$ cat config.mk
export PLATFORM = ihp-sg13g2
export DESIGN_NAME = network_batch_sequencer
export DESIGN_NICKNAME = d
export VERILOG_FILES = /design/src/rtl/network_batch_sequencer.sv
export SDC_FILE = /design/constraint.sdc
export NUM_CORES = 1
export LEC_CHECK = 0
export BUFFER_PORTS_ARGS = -buffer_cell sg13g2_buf_2
export CORE_MARGIN = 18
export CORE_UTILIZATION = 50
export DETAILED_ROUTE_END_ITERATION = 6
export GPL_ROUTABILITY_DRIVEN = 0
export GPL_TIMING_DRIVEN = 0
export PLACE_DENSITY = 0.81
export SYNTH_ARGS = -nofsm -noshare
export SYNTH_HDL_FRONTEND = slang
export SYNTH_SLANG_ARGS = --single-unit
$ cat constraint.sdc
create_clock -name CLK -period 1.9 [get_ports CLK]
set_clock_uncertainty 0.15 [all_clocks]
set_input_delay 0.475 -clock CLK [delete_from_list [all_inputs] [get_ports CLK]]
set_output_delay 0.475 -clock CLK [all_outputs]
set_load 0.005 [all_outputs]
$ cat src/rtl/network_batch_sequencer.sv
// Batch inference sequencer: buffers input vectors, launches NETWORK one vector at a time
// with a response timeout, and queues the results in a first-word fall-through output FIFO.
module network_batch_sequencer #(
    parameter int NUM_INPUTS     = 3,
    parameter int NUM_OUTPUTS    = 2,
    parameter int WORD_WIDTH     = 8,
    parameter int DEPTH          = 4,
    parameter int TIMEOUT_CYCLES = 64
) (
    input  logic                                CLK,
    input  logic                                RSTN,
    input  logic                                START,
    input  logic                                ABORT,
    input  logic [$clog2(DEPTH+1)-1:0]          BATCH_LEN,
    input  logic [NUM_INPUTS*WORD_WIDTH-1:0]    IN_DATA,
    input  logic                                IN_VALID,
    output logic                                IN_READY,
    output logic [NUM_INPUTS*WORD_WIDTH-1:0]    NET_VALUES_IN,
    output logic                                NET_VALID_IN,
    input  logic [NUM_OUTPUTS*WORD_WIDTH-1:0]   NET_VALUES_OUT,
    input  logic                                NET_VALID_OUT,
    output logic [NUM_OUTPUTS*WORD_WIDTH-1:0]   OUT_DATA,
    output logic                                OUT_VALID,
    input  logic                                OUT_READY,
    output logic                                BUSY,
    output logic                                DONE,
    output logic                                TIMEOUT_ERR,
    output logic [$clog2(DEPTH+1)-1:0]          DONE_COUNT
);
    localparam int IW = NUM_INPUTS * WORD_WIDTH;
    localparam int OW = NUM_OUTPUTS * WORD_WIDTH;
    localparam int AW = $clog2(DEPTH);
    localparam int PW = AW + 1;
    localparam int LW = $clog2(DEPTH + 1);
    localparam int TW = $clog2(TIMEOUT_CYCLES);

    localparam logic [1:0] ST_IDLE   = 2'd0;
    localparam logic [1:0] ST_LAUNCH = 2'd1;
    localparam logic [1:0] ST_WAIT   = 2'd2;

    logic [1:0]    state_q, state_d;
    logic [IW-1:0] in_mem_q  [DEPTH];
    logic [IW-1:0] in_mem_d  [DEPTH];
    logic [OW-1:0] out_mem_q [DEPTH];
    logic [OW-1:0] out_mem_d [DEPTH];
    logic [PW-1:0] in_wp_q, in_wp_d, in_rp_q, in_rp_d;
    logic [PW-1:0] out_wp_q, out_wp_d, out_rp_q, out_rp_d;
    logic [LW-1:0] len_q, len_d, cnt_q, cnt_d;
    logic [TW-1:0] timer_q, timer_d;
    logic [IW-1:0] net_vals_q, net_vals_d;
    logic          net_valid_q, net_valid_d;
    logic          done_q, done_d;
    logic          terr_q, terr_d;

    logic          in_full_s, in_empty_s, out_full_s, out_empty_s;
    logic          in_push_s, out_pop_s, launch_s, flush_s;
    logic [LW-1:0] cnt_inc_s;

    // Pointers carry one extra wrap bit so full and empty differ only in the MSB
    assign in_full_s   = (in_wp_q[AW] != in_rp_q[AW]) && (in_wp_q[AW-1:0] == in_rp_q[AW-1:0]);
    assign in_empty_s  = (in_wp_q == in_rp_q);
    assign out_full_s  = (out_wp_q[AW] != out_rp_q[AW]) && (out_wp_q[AW-1:0] == out_rp_q[AW-1:0]);
    assign out_empty_s = (out_wp_q == out_rp_q);
    assign in_push_s   = IN_VALID && !in_full_s && !ABORT;
    assign out_pop_s   = !out_empty_s && OUT_READY;
    assign cnt_inc_s   = cnt_q + LW'(1);

    // Next-state logic for the sequencer FSM and both FIFOs
    always_comb begin
        state_d     = state_q;
        in_mem_d    = in_mem_q;
        out_mem_d   = out_mem_q;
        in_wp_d     = in_wp_q;
        in_rp_d     = in_rp_q;
        out_wp_d    = out_wp_q;
        out_rp_d    = out_rp_q;
        len_d       = len_q;
        cnt_d       = cnt_q;
        timer_d     = timer_q;
        net_vals_d  = net_vals_q;
        net_valid_d = 1'b0;
        done_d      = 1'b0;
        terr_d      = terr_q;
        launch_s    = 1'b0;
        flush_s     = 1'b0;

        if (ABORT) begin
            state_d = ST_IDLE;
            flush_s = 1'b1;
        end else begin
            case (state_q)
                ST_IDLE: begin
                    if (START && (BATCH_LEN != '0) && (BATCH_LEN <= LW'(DEPTH))) begin
                        state_d = ST_LAUNCH;
                        len_d   = BATCH_LEN;
                        cnt_d   = '0;
                        terr_d  = 1'b0;
                    end else begin
                        state_d = ST_IDLE;
                    end
                end
                ST_LAUNCH: begin
                    // Only one vector is ever in flight, so a free output slot now suffices
                    if (!in_empty_s && !out_full_s) begin
                        launch_s    = 1'b1;
                        net_vals_d  = in_mem_q[in_rp_q[AW-1:0]];
                        net_valid_d = 1'b1;
                        timer_d     = '0;
                        state_d     = ST_WAIT;
                    end else begin
                        state_d = ST_LAUNCH;
                    end
                end
                ST_WAIT: begin
                    if (NET_VALID_OUT) begin
                        out_mem_d[out_wp_q[AW-1:0]] = NET_VALUES_OUT;
                        out_wp_d = out_wp_q + PW'(1);
                        cnt_d    = cnt_inc_s;
                        if (cnt_inc_s == len_q) begin
                            state_d = ST_IDLE;
                            done_d  = 1'b1;
                        end else begin
                            state_d = ST_LAUNCH;
                        end
                    end else if (timer_q == TW'(TIMEOUT_CYCLES - 1)) begin
                        state_d = ST_IDLE;
                        terr_d  = 1'b1;
                        flush_s = 1'b1;
                    end else begin
                        timer_d = timer_q + TW'(1);
                    end
                end
                default: begin
                    state_d = ST_IDLE;
                end
            endcase
        end

        // A flush discards queued vectors and any push arriving in the same cycle
        if (flush_s) begin
            in_rp_d = in_wp_q;
        end else begin
            if (in_push_s) begin
                in_mem_d[in_wp_q[AW-1:0]] = IN_DATA;
                in_wp_d = in_wp_q + PW'(1);
            end else begin
                in_wp_d = in_wp_q;
            end
            if (launch_s) begin
                in_rp_d = in_rp_q + PW'(1);
            end else begin
                in_rp_d = in_rp_q;
            end
        end

        if (out_pop_s) begin
            out_rp_d = out_rp_q + PW'(1);
        end else begin
            out_rp_d = out_rp_q;
        end
    end

    // State registers with asynchronous active-low reset
    always_ff @(posedge CLK or negedge RSTN) begin
        if (!RSTN) begin
            state_q     <= ST_IDLE;
            for (int i = 0; i < DEPTH; i++) begin
                in_mem_q[i]  <= '0;
                out_mem_q[i] <= '0;
            end
            in_wp_q     <= '0;
            in_rp_q     <= '0;
            out_wp_q    <= '0;
            out_rp_q    <= '0;
            len_q       <= '0;
            cnt_q       <= '0;
            timer_q     <= '0;
            net_vals_q  <= '0;
            net_valid_q <= 1'b0;
            done_q      <= 1'b0;
            terr_q      <= 1'b0;
        end else begin
            state_q     <= state_d;
            in_mem_q    <= in_mem_d;
            out_mem_q   <= out_mem_d;
            in_wp_q     <= in_wp_d;
            in_rp_q     <= in_rp_d;
            out_wp_q    <= out_wp_d;
            out_rp_q    <= out_rp_d;
            len_q       <= len_d;
            cnt_q       <= cnt_d;
            timer_q     <= timer_d;
            net_vals_q  <= net_vals_d;
            net_valid_q <= net_valid_d;
            done_q      <= done_d;
            terr_q      <= terr_d;
        end
    end

    assign IN_READY      = !in_full_s;
    assign OUT_VALID     = !out_empty_s;
    assign OUT_DATA      = out_mem_q[out_rp_q[AW-1:0]];
    assign NET_VALUES_IN = net_vals_q;
    assign NET_VALID_IN  = net_valid_q;
    assign BUSY          = (state_q != ST_IDLE);
    assign DONE          = done_q;
    assign TIMEOUT_ERR   = terr_q;
    assign DONE_COUNT    = cnt_q;

endmodule

$ cat ihp-sg13g2_excerpts/config.mk
# From ihp-sg13g2/config.mk (excerpt)
# A value set with ?= is a default, which the design's own settings replace.
export DONT_USE_CELLS += \
sg13g2_lgcp_1 \
sg13g2_sighold \
sg13g2_slgcp_1 \
sg13g2_dfrbp_2
export CORE_MARGIN ?= 17.5
export PLACE_DENSITY ?= 0.65
export MIN_ROUTING_LAYER    ?= Metal2
export MAX_ROUTING_LAYER    ?= Metal5
$ cat ihp-sg13g2_excerpts/tech.lef
# From ihp-sg13g2/lef/sg13g2_tech.lef (excerpt)
LAYER Metal1
  TYPE ROUTING ;
  DIRECTION HORIZONTAL ;
  PITCH 0.42 ;
  WIDTH 0.16 ;
END Metal1
LAYER Metal2
  TYPE ROUTING ;
  DIRECTION VERTICAL ;
  PITCH 0.48 ;
  WIDTH 0.20 ;
END Metal2
LAYER Metal3
  TYPE ROUTING ;
  DIRECTION HORIZONTAL ;
  PITCH 0.42 ;
  WIDTH 0.20 ;
END Metal3
LAYER Metal4
  TYPE ROUTING ;
  DIRECTION VERTICAL ;
  PITCH 0.48 ;
  WIDTH 0.20 ;
END Metal4
LAYER Metal5
  TYPE ROUTING ;
  DIRECTION HORIZONTAL ;
  PITCH 0.42 ;
  WIDTH 0.20 ;
END Metal5
# From ihp-sg13g2/lef/sg13g2_stdcell.lef (excerpt)
SITE CoreSite
  CLASS CORE ;
  SIZE 0.48 BY 3.78 ;
END CoreSite
$ cat ihp-sg13g2_excerpts/setRC.tcl
# From ihp-sg13g2/setRC.tcl (excerpt)
# Resistance in kohm and capacitance in pF, per um of wire. Final timing uses extracted values instead.
set_layer_rc -layer Metal2 -resistance 2.53519E-03 -capacitance 1.69121E-04
set_layer_rc -layer Metal3 -resistance 1.54329E-03 -capacitance 1.82832E-04
set_layer_rc -layer Metal4 -resistance 6.31424E-04 -capacitance 1.66454E-04
set_layer_rc -layer Metal5 -resistance 6.84051E-04 -capacitance 8.57431E-05
set_wire_rc -signal -resistance 2.07259E-03 -capacitance 1.73072E-04
set_wire_rc -clock -resistance 2.48603E-03 -capacitance 1.44812E-04
$ cat ihp-sg13g2_excerpts/cells.lib
/* Parts of the Liberty data used for synthesis and timing (excerpt, values as in the source). It
   holds, for a selection of cell families, the type with the most total area after synthesis (run
   1). It also covers part of the worst setup path after layout (run 1). Delay tables are given for
   some arcs of that path, cut to the rows and columns near its slews and loads. Of an arc's
   conditions, only those that set its delay on the path are kept. The other tables are samples, cut
   to their first index points. Other cells, attributes and tables are omitted. */
/* ihp-sg13g2/lib/sg13g2_stdcell_typ_1p20V_25C.lib */
library (sg13g2_stdcell_typ_1p20V_25C) {
  delay_model : table_lookup;
  capacitive_load_unit (1,pf);
  leakage_power_unit : "1pW";
  time_unit : "1ns";
  voltage_unit : "1V";
  nom_temperature : 25;
  nom_voltage : 1.2;
  operating_conditions (sg13g2_stdcell_typ_1p20V_25C) {
    process : 1;
    temperature : 25;
    voltage : 1.2;
  }
  power_lut_template (POWER_7x7ds1) {
    variable_1 : input_transition_time;
    variable_2 : total_output_net_capacitance;
  }
  lu_table_template (TIMING_DELAY_7x7ds1) {
    variable_1 : input_net_transition;
    variable_2 : total_output_net_capacitance;
  }
  power_lut_template (passive_POWER_7x1ds1) {
    variable_1 : input_transition_time;
  }
  cell (sg13g2_buf_1) {
    area : 7.2576;
    pin (X) {
      direction : "output";
      function : "A";
      timing () {
        related_pin : "A";
        timing_sense : positive_unate;
        timing_type : combinational;
        cell_fall (TIMING_DELAY_7x7ds1) {
          index_1 ("0.0186, 0.0966, 0.174");
          index_2 ("0.001, 0.0234, 0.039, 0.0648");
          values ( \
            "0.0526983, 0.107891, 0.142774, 0.200168", \
            "0.0854813, 0.142136, 0.177085, 0.234525", \
            "0.105421, 0.163464, 0.198522, 0.256115" \
          );
        }
      }
    }
    pin (A) {
      direction : "input";
      capacitance : 0.00226339;
      rise_capacitance : 0.00229273;
      fall_capacitance : 0.00223405;
    }
  }
  cell (sg13g2_buf_2) {
    area : 9.072;
    pin (X) {
      direction : "output";
      function : "A";
      timing () {
        related_pin : "A";
        timing_sense : positive_unate;
        timing_type : combinational;
        cell_rise (TIMING_DELAY_7x7ds1) {
          index_1 ("0.0186, 0.0966, 0.174");
          index_2 ("0.0468, 0.078, 0.1296");
          values ( \
            "0.126202, 0.169967, 0.241918", \
            "0.164723, 0.20844, 0.280341", \
            "0.190429, 0.234213, 0.306203" \
          );
        }
      }
    }
    pin (A) {
      direction : "input";
      capacitance : 0.00261926;
      rise_capacitance : 0.002663;
      fall_capacitance : 0.00257552;
    }
  }
  cell (sg13g2_buf_4) {
    area : 14.5152;
    pin (X) {
      direction : "output";
      function : "A";
      timing () {
        related_pin : "A";
        timing_sense : positive_unate;
        timing_type : combinational;
        cell_fall (TIMING_DELAY_7x7ds1) {
          index_1 ("0.0186, 0.0966");
          index_2 ("0.001, 0.0936");
          values ( \
            "0.0624446, 0.126646", \
            "0.0998451, 0.165055" \
          );
        }
      }
    }
    pin (A) {
      direction : "input";
      capacitance : 0.00370215;
      rise_capacitance : 0.0038592;
      fall_capacitance : 0.00354511;
    }
  }
  cell (sg13g2_buf_8) {
    area : 23.5872;
    cell_leakage_power : 692.69;
    pin (X) {
      direction : "output";
      function : "A";
    }
    pin (A) {
      direction : "input";
      capacitance : 0.00856578;
      rise_capacitance : 0.00870885;
      fall_capacitance : 0.00842272;
    }
  }
  cell (sg13g2_dfrbpq_1) {
    area : 48.9888;
    cell_leakage_power : 510.516;
    pin (Q) {
      direction : "output";
      function : "IQ";
    }
    pin (CLK) {
      direction : "input";
      capacitance : 0.00276968;
      rise_capacitance : 0.00296935;
      fall_capacitance : 0.00253673;
      internal_power () {
        rise_power (passive_POWER_7x1ds1) {
          index_1 ("0.0186, 0.0966, 0.174");
          values ( \
            "0.0110468, 0.0106605, 0.0106869" \
          );
        }
      }
    }
    pin (D) {
      direction : "input";
      capacitance : 0.00141962;
      rise_capacitance : 0.00140953;
      fall_capacitance : 0.00142972;
    }
    pin (RESET_B) {
      direction : "input";
      capacitance : 0.00508666;
      rise_capacitance : 0.00509659;
      fall_capacitance : 0.00507838;
    }
    ff (IQ,IQN) {
      clear : "RESET_B'";
      clocked_on : "CLK";
      next_state : "D";
    }
  }
  cell (sg13g2_mux2_1) {
    area : 18.144;
    cell_leakage_power : 246.339;
    pin (X) {
      direction : "output";
      function : "(!S*A0)+(S*A1)";
      timing () {
        related_pin : "S";
        timing_sense : negative_unate;
        timing_type : combinational;
        when : "(A0 * !A1)";
        cell_fall (TIMING_DELAY_7x7ds1) {
          index_1 ("0.0186, 0.0966, 0.174, 0.3294");
          index_2 ("0.001, 0.0234");
          values ( \
            "0.138607, 0.204684", \
            "0.171992, 0.237997", \
            "0.193266, 0.259153", \
            "0.223782, 0.289763" \
          );
        }
      }
      internal_power () {
        related_pin : "S";
        rise_power (POWER_7x7ds1) {
          index_1 ("0.0186, 0.0966");
          index_2 ("0.001, 0.0234, 0.039");
          values ( \
            "0.00907677, 0.00945737, 0.00948487", \
            "0.00898543, 0.00934673, 0.00940513" \
          );
        }
      }
    }
    pin (A0) {
      direction : "input";
      capacitance : 0.00278055;
      rise_capacitance : 0.00282301;
      fall_capacitance : 0.00273808;
    }
    pin (A1) {
      direction : "input";
      capacitance : 0.00288461;
      rise_capacitance : 0.0029269;
      fall_capacitance : 0.00284232;
    }
    pin (S) {
      direction : "input";
      capacitance : 0.00505031;
      rise_capacitance : 0.00509659;
      fall_capacitance : 0.00500403;
    }
  }
  cell (sg13g2_nand2b_1) {
    area : 9.072;
    pin (Y) {
      direction : "output";
      function : "!(!A_N*B)";
      timing () {
        related_pin : "A_N";
        timing_sense : positive_unate;
        timing_type : combinational;
        cell_fall (TIMING_DELAY_7x7ds1) {
          index_1 ("0.0966, 0.174, 0.3294");
          index_2 ("0.001, 0.0234, 0.039");
          values ( \
            "0.0948581, 0.191487, 0.25572", \
            "0.11484, 0.211766, 0.276001", \
            "0.142651, 0.240671, 0.305152" \
          );
        }
      }
    }
    pin (A_N) {
      direction : "input";
      capacitance : 0.00224218;
      rise_capacitance : 0.0022721;
      fall_capacitance : 0.00221226;
    }
    pin (B) {
      direction : "input";
      capacitance : 0.00302537;
      rise_capacitance : 0.00314371;
      fall_capacitance : 0.00290704;
    }
  }
  cell (sg13g2_nor3_1) {
    area : 9.072;
    pin (Y) {
      direction : "output";
      function : "!(A+B+C)";
      timing () {
        related_pin : "C";
        timing_sense : negative_unate;
        timing_type : combinational;
        cell_rise (TIMING_DELAY_7x7ds1) {
          index_1 ("0.0186, 0.0966");
          index_2 ("0.001, 0.0234");
          values ( \
            "0.05497, 0.255903", \
            "0.079928, 0.28532" \
          );
        }
      }
    }
    pin (A) {
      direction : "input";
      capacitance : 0.00301098;
      rise_capacitance : 0.00297013;
      fall_capacitance : 0.00305182;
    }
    pin (B) {
      direction : "input";
      capacitance : 0.00302226;
      rise_capacitance : 0.00301265;
      fall_capacitance : 0.00303188;
    }
    pin (C) {
      direction : "input";
      capacitance : 0.00289876;
      rise_capacitance : 0.00297618;
      fall_capacitance : 0.00282134;
    }
  }
  cell (sg13g2_or2_1) {
    area : 9.072;
    pin (X) {
      direction : "output";
      function : "(A+B)";
      timing () {
        related_pin : "B";
        timing_sense : positive_unate;
        timing_type : combinational;
        cell_fall (TIMING_DELAY_7x7ds1) {
          index_1 ("0.0186, 0.0966, 0.174");
          index_2 ("0.001, 0.0234, 0.039");
          values ( \
            "0.0860163, 0.150795, 0.186651", \
            "0.117977, 0.183621, 0.219802", \
            "0.140645, 0.207804, 0.244218" \
          );
        }
      }
    }
    pin (A) {
      direction : "input";
      capacitance : 0.00246875;
      rise_capacitance : 0.0024593;
      fall_capacitance : 0.00247819;
    }
    pin (B) {
      direction : "input";
      capacitance : 0.00229712;
      rise_capacitance : 0.00234896;
      fall_capacitance : 0.00224527;
    }
  }
  cell (sg13g2_xnor2_1) {
    area : 14.5152;
    cell_leakage_power : 194.767;
    pin (Y) {
      direction : "output";
      function : "!(A^B)";
    }
    pin (A) {
      direction : "input";
      capacitance : 0.00562179;
      rise_capacitance : 0.00565498;
      fall_capacitance : 0.0055886;
    }
    pin (B) {
      direction : "input";
      capacitance : 0.00508831;
      rise_capacitance : 0.00510961;
      fall_capacitance : 0.00506701;
    }
  }
}
Cells and area after synthesis (run 1), for the excerpt's cell types
{ "synth_cell_usage": {"columns": ["cell_type", "n", "area_um2"], "rows": [
  ["dfrbpq_1", 213, 10434.6],
  ["mux2_1", 189, 3429.2],
  ["buf_8", 11, 259.5],
  ["xnor2_1", 10, 145.2],
  ["buf_2", 11, 99.8],
  ["buf_1", 13, 94.3],
  ["or2_1", 9, 81.6],
  ["nor3_1", 8, 72.6],
  ["nand2b_1", 7, 63.5],
  ["buf_4", 2, 29.0],
  ["other types (20)", 142, 2668.9],
  ["all cells", 615, 17378.2]
]} }

Worst setup path after layout (run 1), arc by arc
Extracted parasitics: loads include the wires, and delays are computed at the effective capacitance, not at the whole load.
{ "layout_launch": {"kind": "in2reg", "input_arrival_ns": 0.4750} }
{ "layout_arcs": {"columns": ["cell_type", "pins", "edge_in_out", "wire_delay_in_ns", "input_slew_ns", "output_load_pF", "arc_delay_ns"], "rows": [
  ["buf_4", "A to X", "fall to fall", 0.0001, 0.0001, 0.0148, 0.0631],
  ["buf_1", "A to X", "fall to fall", 0.0001, 0.0252, 0.0413, 0.1504],
  ["nand2b_1", "A_N to Y", "fall to fall", 0.0005, 0.1325, 0.0126, 0.1540],
  ["or2_1", "B to X", "fall to fall", 0.0000, 0.0873, 0.0045, 0.1244],
  ["buf_1", "A to X", "fall to fall", 0.0000, 0.0332, 0.0207, 0.1075],
  ["nor3_1", "C to Y", "fall to rise", 0.0003, 0.0723, 0.0034, 0.0942],
  ["buf_2", "A to X", "rise to rise", 0.0000, 0.0902, 0.0562, 0.1737],
  ["buf_4", "A to X", "rise to rise", 0.0020, 0.1208, 0.0215, 0.1389],
  ["buf_2", "A to X", "rise to rise", 0.0004, 0.0414, 0.0668, 0.1646],
  ["mux2_1", "S to X", "rise to fall", 0.0014, 0.1422, 0.0055, 0.1978]
]} }
{ "layout_path_end": {"t_arrival_ns": 1.8484, "required_time_ns": 1.9221, "slack_ns": 0.0736} }

==> flow_summary.ini, run 1 <==
[outcome]
status = finished clean

[yosys]
synth_mux_area_frac = 0.2850
synth_comb_area_leader = multiplexers
syn_area_per_cell_um2 = 28.26
syn_inst = 615
synth_top_cells_by_count = dfrbpq_1 (213), mux2_1 (189), mux4_1 (40)
synth_top_area_cell = dfrbpq_1
synth_ff_type = dfrbpq_1
ys.warnings.count = 1
synthSimpleGateAreaFrac = 0.03811
synthXorXnorAreaFrac = 0.01503
synth-seq-cells = 213
syn_nets = 665
yosysMostFrequentCell = dfrbpq_1
synth_compound_area_frac = 0.01743
ys_seq_area_frac = 0.6004
netlist_area_mm2 = 0.01738
synth_cell_types = 30
synth_top_cell_area_share = 0.6004
synth_area_leaders = dfrbpq_1 (60%), mux2_1 (20%), mux4_1 (8.8%), buf_8 (1.5%), buf_16 (1.3%)

[clocking]
root_buffer = buf_8
clk_path_buf_depth = 3
cts_tree = built
hold_buffers = 0
h-tree-depth = 2
clk_pin_slew_ps = 30
cts_buffers = 32
cts.sinks = 213
clk_latency_ps = 300

[worst_setup_path]
cp_max_fo = 8
endpoint = out_mem_q[59]
r2r-start = in_rp_q[1]
cp_cell_sequence = buf_4 > buf_1 > nand2b_1 > or2_1 > buf_1 > nor3_1 > buf_2 > buf_4 > buf_2 > mux2_1
crit_required_ps = 1920
r2r_cells = 10
r2r_end = in_mem_q[40]
startpoint = ABORT
path_class = in -> reg
cpPeakStageDelay_ps = 200
crit_family = buffers and inverters
startpoint_type = primary input
reg2reg_slack_ps = 120
critPathSlowestCell = mux2_1
worst-path-stages = 10
cp.buffers_inverters = 6
end_kind = flip-flop
arrival_ps = 1850

[placement]
hpwl_mm = 22.82
dpl_cell_area_mm2 = 0.01872
placed_cells = 775
pre_cts_ws_ps = -583.4
io_buffers = 97

[cells_and_area]
final_cell_count_no_fill = 812
area_delta_synth_final_pct = 17.66
final_cell_area_mm2 = 0.02045
diodes = 0
drive_gt1_frac = 0.2315
fin_nets = 862

[flow_run]
maxCapViolCount = 0

[min_path]
hold_path_class = reg -> reg

[die]
initial_core_util = 0.5051
taps = 0
dieArea_mm2 = 0.04948
io_pins = 99
core_area_mm2 = 0.03441
fp.dieW_um = 222.4
die_h_um = 222.4
fp-row-count = 49

[global_route]
grt.metal2_usage = 0.2077
grt_use_metal4 = 0
antenna_found_initial = 0
grt_max_degree = 9
grt_pass1_vias = 6306
globalRouteOverflowTotal = 0
use_metal3 = 0.1261
grt_busiest_layer = Metal2
grt_pass1_wl_mm = 46.94
grt_use_total = 0.08137

[sta]
max_slew_margin = 0.8159
drv_slew = 0
final-setup-viol-count = 0
setup_ws_ps = 73.65
timing.fmax_mhz = 547.5
period_minus_slack_ps = 1826
drv_fanout = 0
hold_viol = 0
fin_crit_sh = 0.9612
worst_pin_slew_ps = 461.5

[pwr]
power_density_mw_per_mm2 = 828.0
p_leak_nw = 1063
vdd_drop_max_mv = 7.982

[routing]
drtIter0Drc = 218
drt-wirelength-per-cell_um = 37.56
antenna_left = 0
via_count = 5633
drt-vias-per-instance = 6.937
drtPass1Iterations = 4
wl_mm = 30.50
route.detailed.drc = 0
## per-layer routing
layer / routed length, µm / up-vias
Metal1: - / 2861
Metal2: 17040 / 2688
Metal3: 12860 / 84
Metal4: 602 / 0
Metal5: 0 / -
## metrics by stage
step,util,power [W],hold WS (ps),TNS [ps]
4_1_cts,0.5901,0.01691,146.8,0
2_1_floorplan,-,0.01189,118.3,0
3_3_place_gp,0.5307,0.01289,130.9,-279960
5_1_grt,0.5943,0.01753,152.6,-4.492
3_5_place_dp,0.5440,0.01317,132.5,-48200
6_report,0.5943,0.01693,145.2,0
## layout by cell type, fill, tap and decap left out, drive strengths merged, types with 3 or more instances in the layout
cell type,Yosys,routed
nor3,8,8
dfrbpq,213,213
and2,4,4
xnor2,10,10
or2,9,9
nand3,6,6
nand3b,3,3
and3,4,4
mux2,189,189
nand2b,7,7
mux4,40,40
buf,42,239
nand2,7,7
nor2,15,15
a21oi,15,15
o21ai,13,13
inv,10,10
nor2b,3,3
xor2,8,8
nor4,3,3
## logic make-up after synthesis
logic type,after synthesis
AO/OA/AOI/OAI,32
XOR/XNOR,18
buffers and inverters,52
flip-flops,213
multiplexers,229
AND/OR/NAND/NOR,71
## final cells by class
cell class	instances	area, µm²
Timing Repair Buffer	163	1600
Fill cell	1542	13960
Clock buffer	34	1412
Inverter	10	54.43
Sequential cell	213	10440
Buffer	42	742.1
Multi-Input combinational cell	350	6202
## report_power, final
group / internal [W] / total, W / switching (W)
clock network: 0.00236 / 0.00362 / 0.00126
registers: 0.00856 / 0.00924 / 0.000682
logic: 0.00267 / 0.00407 / 0.00140
## how the worst min path moves through the flow
stage                            from          end  cells after the start
after CTS                 out_rp_q[2]  out_rp_q[2]                      1
after floorplan           out_rp_q[2]  out_rp_q[2]                      1
after global routing      out_rp_q[2]  out_rp_q[2]                      1
after global placement    out_rp_q[2]  out_rp_q[2]                      1
final                     out_wp_q[2]  out_wp_q[2]                      1
after detailed placement  out_rp_q[2]  out_rp_q[2]                      1
## flip-flops by register name (all words and copies together), names as in the netlist, 6 cells and up
name           count
NET_VALUES_IN     24
in_mem_q          96
out_mem_q         64
timer_q            6
## repair_timing
action / 4_1_cts / 5_1_grt
setup buffers: 2 / 1
gates resized for setup: 39 / 18
pin swaps: 3 / 6
endpoints found under the setup margin: 150 / 97
Note: power is estimated with default switching activity, not from simulation.
==> run 2, diff against run 1 <==
--- a/config.mk
+++ b/config.mk
@@ -7,11 +7,11 @@
 export LEC_CHECK = 0
 export BUFFER_PORTS_ARGS = -buffer_cell sg13g2_buf_2
 export CORE_MARGIN = 18
-export CORE_UTILIZATION = 50
+export CORE_UTILIZATION = 40
 export DETAILED_ROUTE_END_ITERATION = 6
 export GPL_ROUTABILITY_DRIVEN = 0
 export GPL_TIMING_DRIVEN = 0
-export PLACE_DENSITY = 0.81
+export PLACE_DENSITY = 0.68
 export SYNTH_ARGS = -nofsm -noshare
 export SYNTH_HDL_FRONTEND = slang
 export SYNTH_SLANG_ARGS = --single-unit
==> flow_summary.ini, run 2 (same netlist as run 1, synthesis figures left out) <==
[pwr]
vdd_drop_max_mv = 7.029
p_seq_frac = 0.544
power_density_mw_per_mm2 = 824.4
p_sw_frac = 0.1933
intPower_w = 0.01360
net-switching-power_w = 0.003260
comb_power_share = 0.242
p_leak_nw = 1542
clockPowerShare = 0.215

[global_route]
globalRouteOverflowTotal = 0
grt_pass1_wl_mm = 45.63
grt_max_degree = 9
grt_use_total = 0.06608
grt_pass1_vias = 6288
antenna_found_initial = 0

[worst_setup_path]
startpoint_type = flip-flop
r2r-start = in_rp_q[1]
cp_max_fo = 8
r2r_cells = 11
r2r_end = in_mem_q[86]
path_class = reg -> out
end_kind = output port
arrival_ps = 1190
crit_required_ps = 1270
reg2reg_slack_ps = 90

[clocking]
clk_latency_ps = 300
cts_tree = built
h-tree-depth = 2
cts_buffers = 32
root_buffer = buf_8
clk_path_buf_depth = 3
cts.sinks = 213
clk_pin_slew_ps = 30

[routing]
wl_metal4_um = 51
route.detailed.drc = 0
antenna_left = 0
wl_metal3_mm = 13.66
via_count = 5464
drt-wirelength-per-cell_um = 36.65
drt-vias-per-instance = 6.721
drtIter0Drc = 213
wl_mm = 29.80
wl_metal2_mm = 16.08
drtPass1Iterations = 4

[cells_and_area]
fill_cells = 2263
final_util = 0.4822
largest-register = in_mem_q
final_common_cell = dfrbpq_1
diodes = 0
fin_nets = 863
drive_gt1_frac = 0.2312
area_delta_synth_final_pct = 17.72
largest_register_ffs = 96
final_cell_area_mm2 = 0.02046
layout_common_cells = dfrbpq_1 (212), mux2_1 (189), buf_2 (111)

[sta]
worst_pin_slew_ps = 437.4
setup_ws_ps = 89.78
period_minus_slack_ps = 1810
fin_crit_sh = 0.9527
final-setup-viol-count = 0
drv_fanout = 0
hold_viol = 0
drv_slew = 0
max_slew_margin = 0.8256
timing.fmax_mhz = 552.4
tns_ps = 0

[outcome]
status = finished clean

[die]
die_h_um = 244.4
taps = 0
initial_core_util = 0.4096
io_pins = 99
core_area_mm2 = 0.04242
dieArea_mm2 = 0.05975
fp.dieW_um = 244.4
fp-row-count = 54

[flow_run]
maxCapViolCount = 0

[min_path]
holdPathEnd = out_wp_q[2]
worstHoldStart = out_wp_q[2]
hold_path_class = reg -> reg
hold_depth = 1

[placement]
pre_cts_ws_ps = -672.4
hpwl_mm = 21.78
dpl_cell_area_mm2 = 0.01871
io_buffers = 97
[run 2: changes by cell type in the layout (fill, tap and decap cells not counted), sizes merged]
| cell | delta |
|---|---|
| buf | +1 |
[run 2: worst max-delay path by stage]
| stage | slack, ps | depth (start not counted) | start | endpoint |
|---|---|---|---|---|
| 2_1_floorplan | 230 | 8 | ABORT | out_mem_q[22] |
| 3_3_place_gp | -1620 | 1 | RSTN | NET_VALUES_IN[5] |
| 3_5_place_dp | -670 | 10 | ABORT | NET_VALUES_IN[22] |
| 4_1_cts | 0.6 | 10 | ABORT | out_mem_q[59] |
| 5_1_grt | -10 | 11 | in_rp_q[1] | in_mem_q[86] |
| 6_report | 90 | 6 | out_rp_q[0] | OUT_DATA[12] |
[run 2: final cells by class]
class / instances / area, µm² / share of cell area
flip-flops and latches: 213 / 10440 / 0.5102
multi-input cells: 350 / 6202 / 0.3031
repair buffers: 164 / 1615 / 0.07894
clock buffers: 34 / 1412 / 0.06900
plain buffers: 42 / 738.5 / 0.03610
inverters: 10 / 54.43 / 0.002661
[run 2: what timing repair did]
item / CTS / global route
setup buffers: 3 / 2
hold buffers: 0 / 0
setup endpoints to repair: 124 / 95
pin swaps: 2 / 6
gates resized for setup: 42 / 15
[run 2: worst max-delay path, stage by stage (launching register included)]
cell	delay (ps)
dfrbpq_2	190
buf_8	90
buf_16	80
buf_4	100
buf_16	90
mux4_1	240
buf_2	90
[run 2: power by group through the flow]
| stage | logic, W | registers [W] | clock network (W) |
|---|---|---|---|
| finish | 0.00408 | 0.00917 | 0.00362 |
| CTS | 0.00405 | 0.00918 | 0.00367 |
| detailed placement | 0.00389 | 0.00922 | 0 |
| global route | 0.00440 | 0.00932 | 0.00380 |
| global placement | 0.00376 | 0.00924 | 0 |
| floorplan | 0.00287 | 0.00902 | 0 |
[run 2: per-stage QoR]
step / instances / hold slack [ps] / total power [W]
floorplan: 615 / 118.3 / 0.01189
finish: 813 / 142.2 / 0.01687
detailed placement: 774 / 135.3 / 0.01311
global route: 813 / 156.9 / 0.01752
global placement: 712 / 129.6 / 0.01300
CTS: 811 / 142.6 / 0.01690
[run 2: layer usage]
metal   global-route usage  vias to the layer above  part of all wire
Metal1                   -                     2866                 -
Metal2              0.1579                     2580              0.54
Metal3              0.1109                       18              0.46
Metal4                   0                        0            0.0017
Metal5                   0                        -                 0
==> run 3, diff against run 2 <==
--- a/config.mk
+++ b/config.mk
@@ -8,6 +8,7 @@
 export BUFFER_PORTS_ARGS = -buffer_cell sg13g2_buf_2
 export CORE_MARGIN = 18
 export CORE_UTILIZATION = 40
+export CTS_CLUSTER_DIAMETER = 50
 export DETAILED_ROUTE_END_ITERATION = 6
 export GPL_ROUTABILITY_DRIVEN = 0
 export GPL_TIMING_DRIVEN = 0
==> constraint.sdc (replaced) <==
create_clock -name CLK -period 2.1 [get_ports CLK]
set_clock_uncertainty 0.15 [all_clocks]
set_input_delay 0.525 -clock CLK [delete_from_list [all_inputs] [get_ports CLK]]
set_output_delay 0.525 -clock CLK [all_outputs]
set_load 0.005 [all_outputs]
==> flow_summary.ini, run 3 (same netlist as run 1, synthesis figures left out) <==
[routing]
wl_metal3_mm = 13.88
drtIter0Drc = 238
antenna_left = 0
drt-vias-per-instance = 6.625
route.detailed.drc = 0
wl_metal2_mm = 16.02
wl_metal4_um = 64
drt-wirelength-per-cell_um = 35.54
wl_mm = 29.96
via_count = 5585
drtPass1Iterations = 4

[global_route]
grt_max_degree = 9
grt_pass1_wl_mm = 46.08
globalRouteOverflowTotal = 0
antenna_found_initial = 0
grt_use_total = 0.06717
grt_pass1_vias = 6370

[worst_setup_path]
end_kind = flip-flop
r2r_end = in_mem_q[58]
r2r-start = in_rp_q[0]
reg2reg_slack_ps = 70
cpPeakStageDelay_ps = 270
cp_cell_sequence = buf_16 > buf_2 > xor2_1 > nor3_1 > nor4_2 > and3_1 > buf_8 > buf_16 > buf_2 > mux2_1
r2r_cells = 10
arrival_ps = 2050
crit_required_ps = 2130
startpoint_type = flip-flop
critPathSlowestCell = nor4_2
path_class = reg -> reg
cp_max_fo = 8

[clocking]
cts_buffers = 44
clk_path_buf_depth = 3
clk_latency_ps = 300
cts_setup_buffers = 0
cts_tree = built
hold_buffers = 0
root_buffer = buf_8
clk_pin_slew_ps = 30
h-tree-depth = 3
cts.sinks = 213

[pwr]
p_leak_nw = 1523
power_density_mw_per_mm2 = 787.5
vdd_drop_max_mv = 10.01

[die]
fp.dieW_um = 244.4
dieArea_mm2 = 0.05975
taps = 0
core_area_mm2 = 0.04242
io_pins = 99
die_h_um = 244.4
initial_core_util = 0.4096
fp-row-count = 54

[min_path]
hold_path_class = reg -> reg
hold_depth = 1
worstHoldStart = out_rp_q[2]
holdPathEnd = out_rp_q[2]

[placement]
pre_cts_ws_ps = -522.4
io_buffers = 97
hpwl_mm = 21.78
dpl_cell_area_mm2 = 0.01871

[sta]
rsz0062_at_grt = true
holdWs_ps = 141.3
timing.fmax_mhz = 493.4
tns_ps = 0
hold_viol = 0
max_slew_margin = 0.8283
fin_crit_sh = 0.9651
drv_fanout = 0
period_minus_slack_ps = 2027
worst_pin_slew_ps = 430.6
final-setup-viol-count = 0
drv_slew = 0
setup_ws_ps = 73.36

[cells_and_area]
final_cell_area_mm2 = 0.02108
largest_register_ffs = 96
fin_nets = 869
layout_common_cells = dfrbpq_1 (212), mux2_1 (189), buf_2 (122)
final_util = 0.4970
drive_gt1_frac = 0.2527
largest-register = in_mem_q
diodes = 0
final_common_cell = dfrbpq_1
area_delta_synth_final_pct = 21.32

[outcome]
status = finished clean

[flow_run]
maxCapViolCount = 0
run 3: changes by cell type in the layout (fill, tap and decap cells not counted):
cell / delta
buf_1: -1
buf_4: -7
inv_4: +4
buf_8: -1
buf_2: +11
nor3_1: +1
inv_1: +5
inv_2: +7
buf_16: +12
nor3_2: -1
run 3: layout make-up:
type / count / area (µm²)
sequential: 213 / 10440
inverter: 10 / 54.43
clock buffer: 54 / 2188
clock inverter: 16 / 121.6
buffer: 41 / 704.0
timing repair buffer: 159 / 1384
fill: 2205 / 21340
multi-input combinational: 350 / 6194
run 3: stage by stage:
stage / std cells / power, W
after global placement: 712 / 0.01176
after detailed placement: 774 / 0.01186
after CTS: 843 / 0.01670
after floorplan: 615 / 0.01076
after global routing: 843 / 0.01721
final: 843 / 0.01660
run 3: per-layer routing:
metal,global-route usage,up-vias,part of all wire
Metal3,0.1124,22,0.46
Metal4,0.00007294,0,0.0021
Metal5,0,-,0
Metal2,0.1608,2668,0.53
Metal1,-,2895,-
run 3: critical path, delay by kind of cell (launching register included):
kind          cells  cell delay [ps]
buf+inv           5              610
simple gates      3              570
flops             1              210
mux               1              200
xor+xnor          1              170
run 3: how the worst max path moves through the flow:
| stage | slack (ps) | end | from |
|---|---|---|---|
| after floorplan | 380 | out_mem_q[22] | ABORT |
| after global placement | -1470 | NET_VALUES_IN[5] | RSTN |
| after detailed placement | -520 | NET_VALUES_IN[22] | ABORT |
| after CTS | 10 | in_mem_q[46] | in_rp_q[0] |
| after global routing | -10 | in_mem_q[58] | in_rp_q[0] |
| final | 70 | in_mem_q[58] | in_rp_q[0] |
run 3: repair_timing:
item	CTS	global route
gates resized for setup	15	9
endpoints found under the hold margin	0	0
endpoints found under the setup margin	89	47
run 3: power by group:
part / switching (W) / internal (W)
Clock: 0.00144 / 0.00335
Combinational: 0.00121 / 0.00229
Sequential: 0.000566 / 0.00774
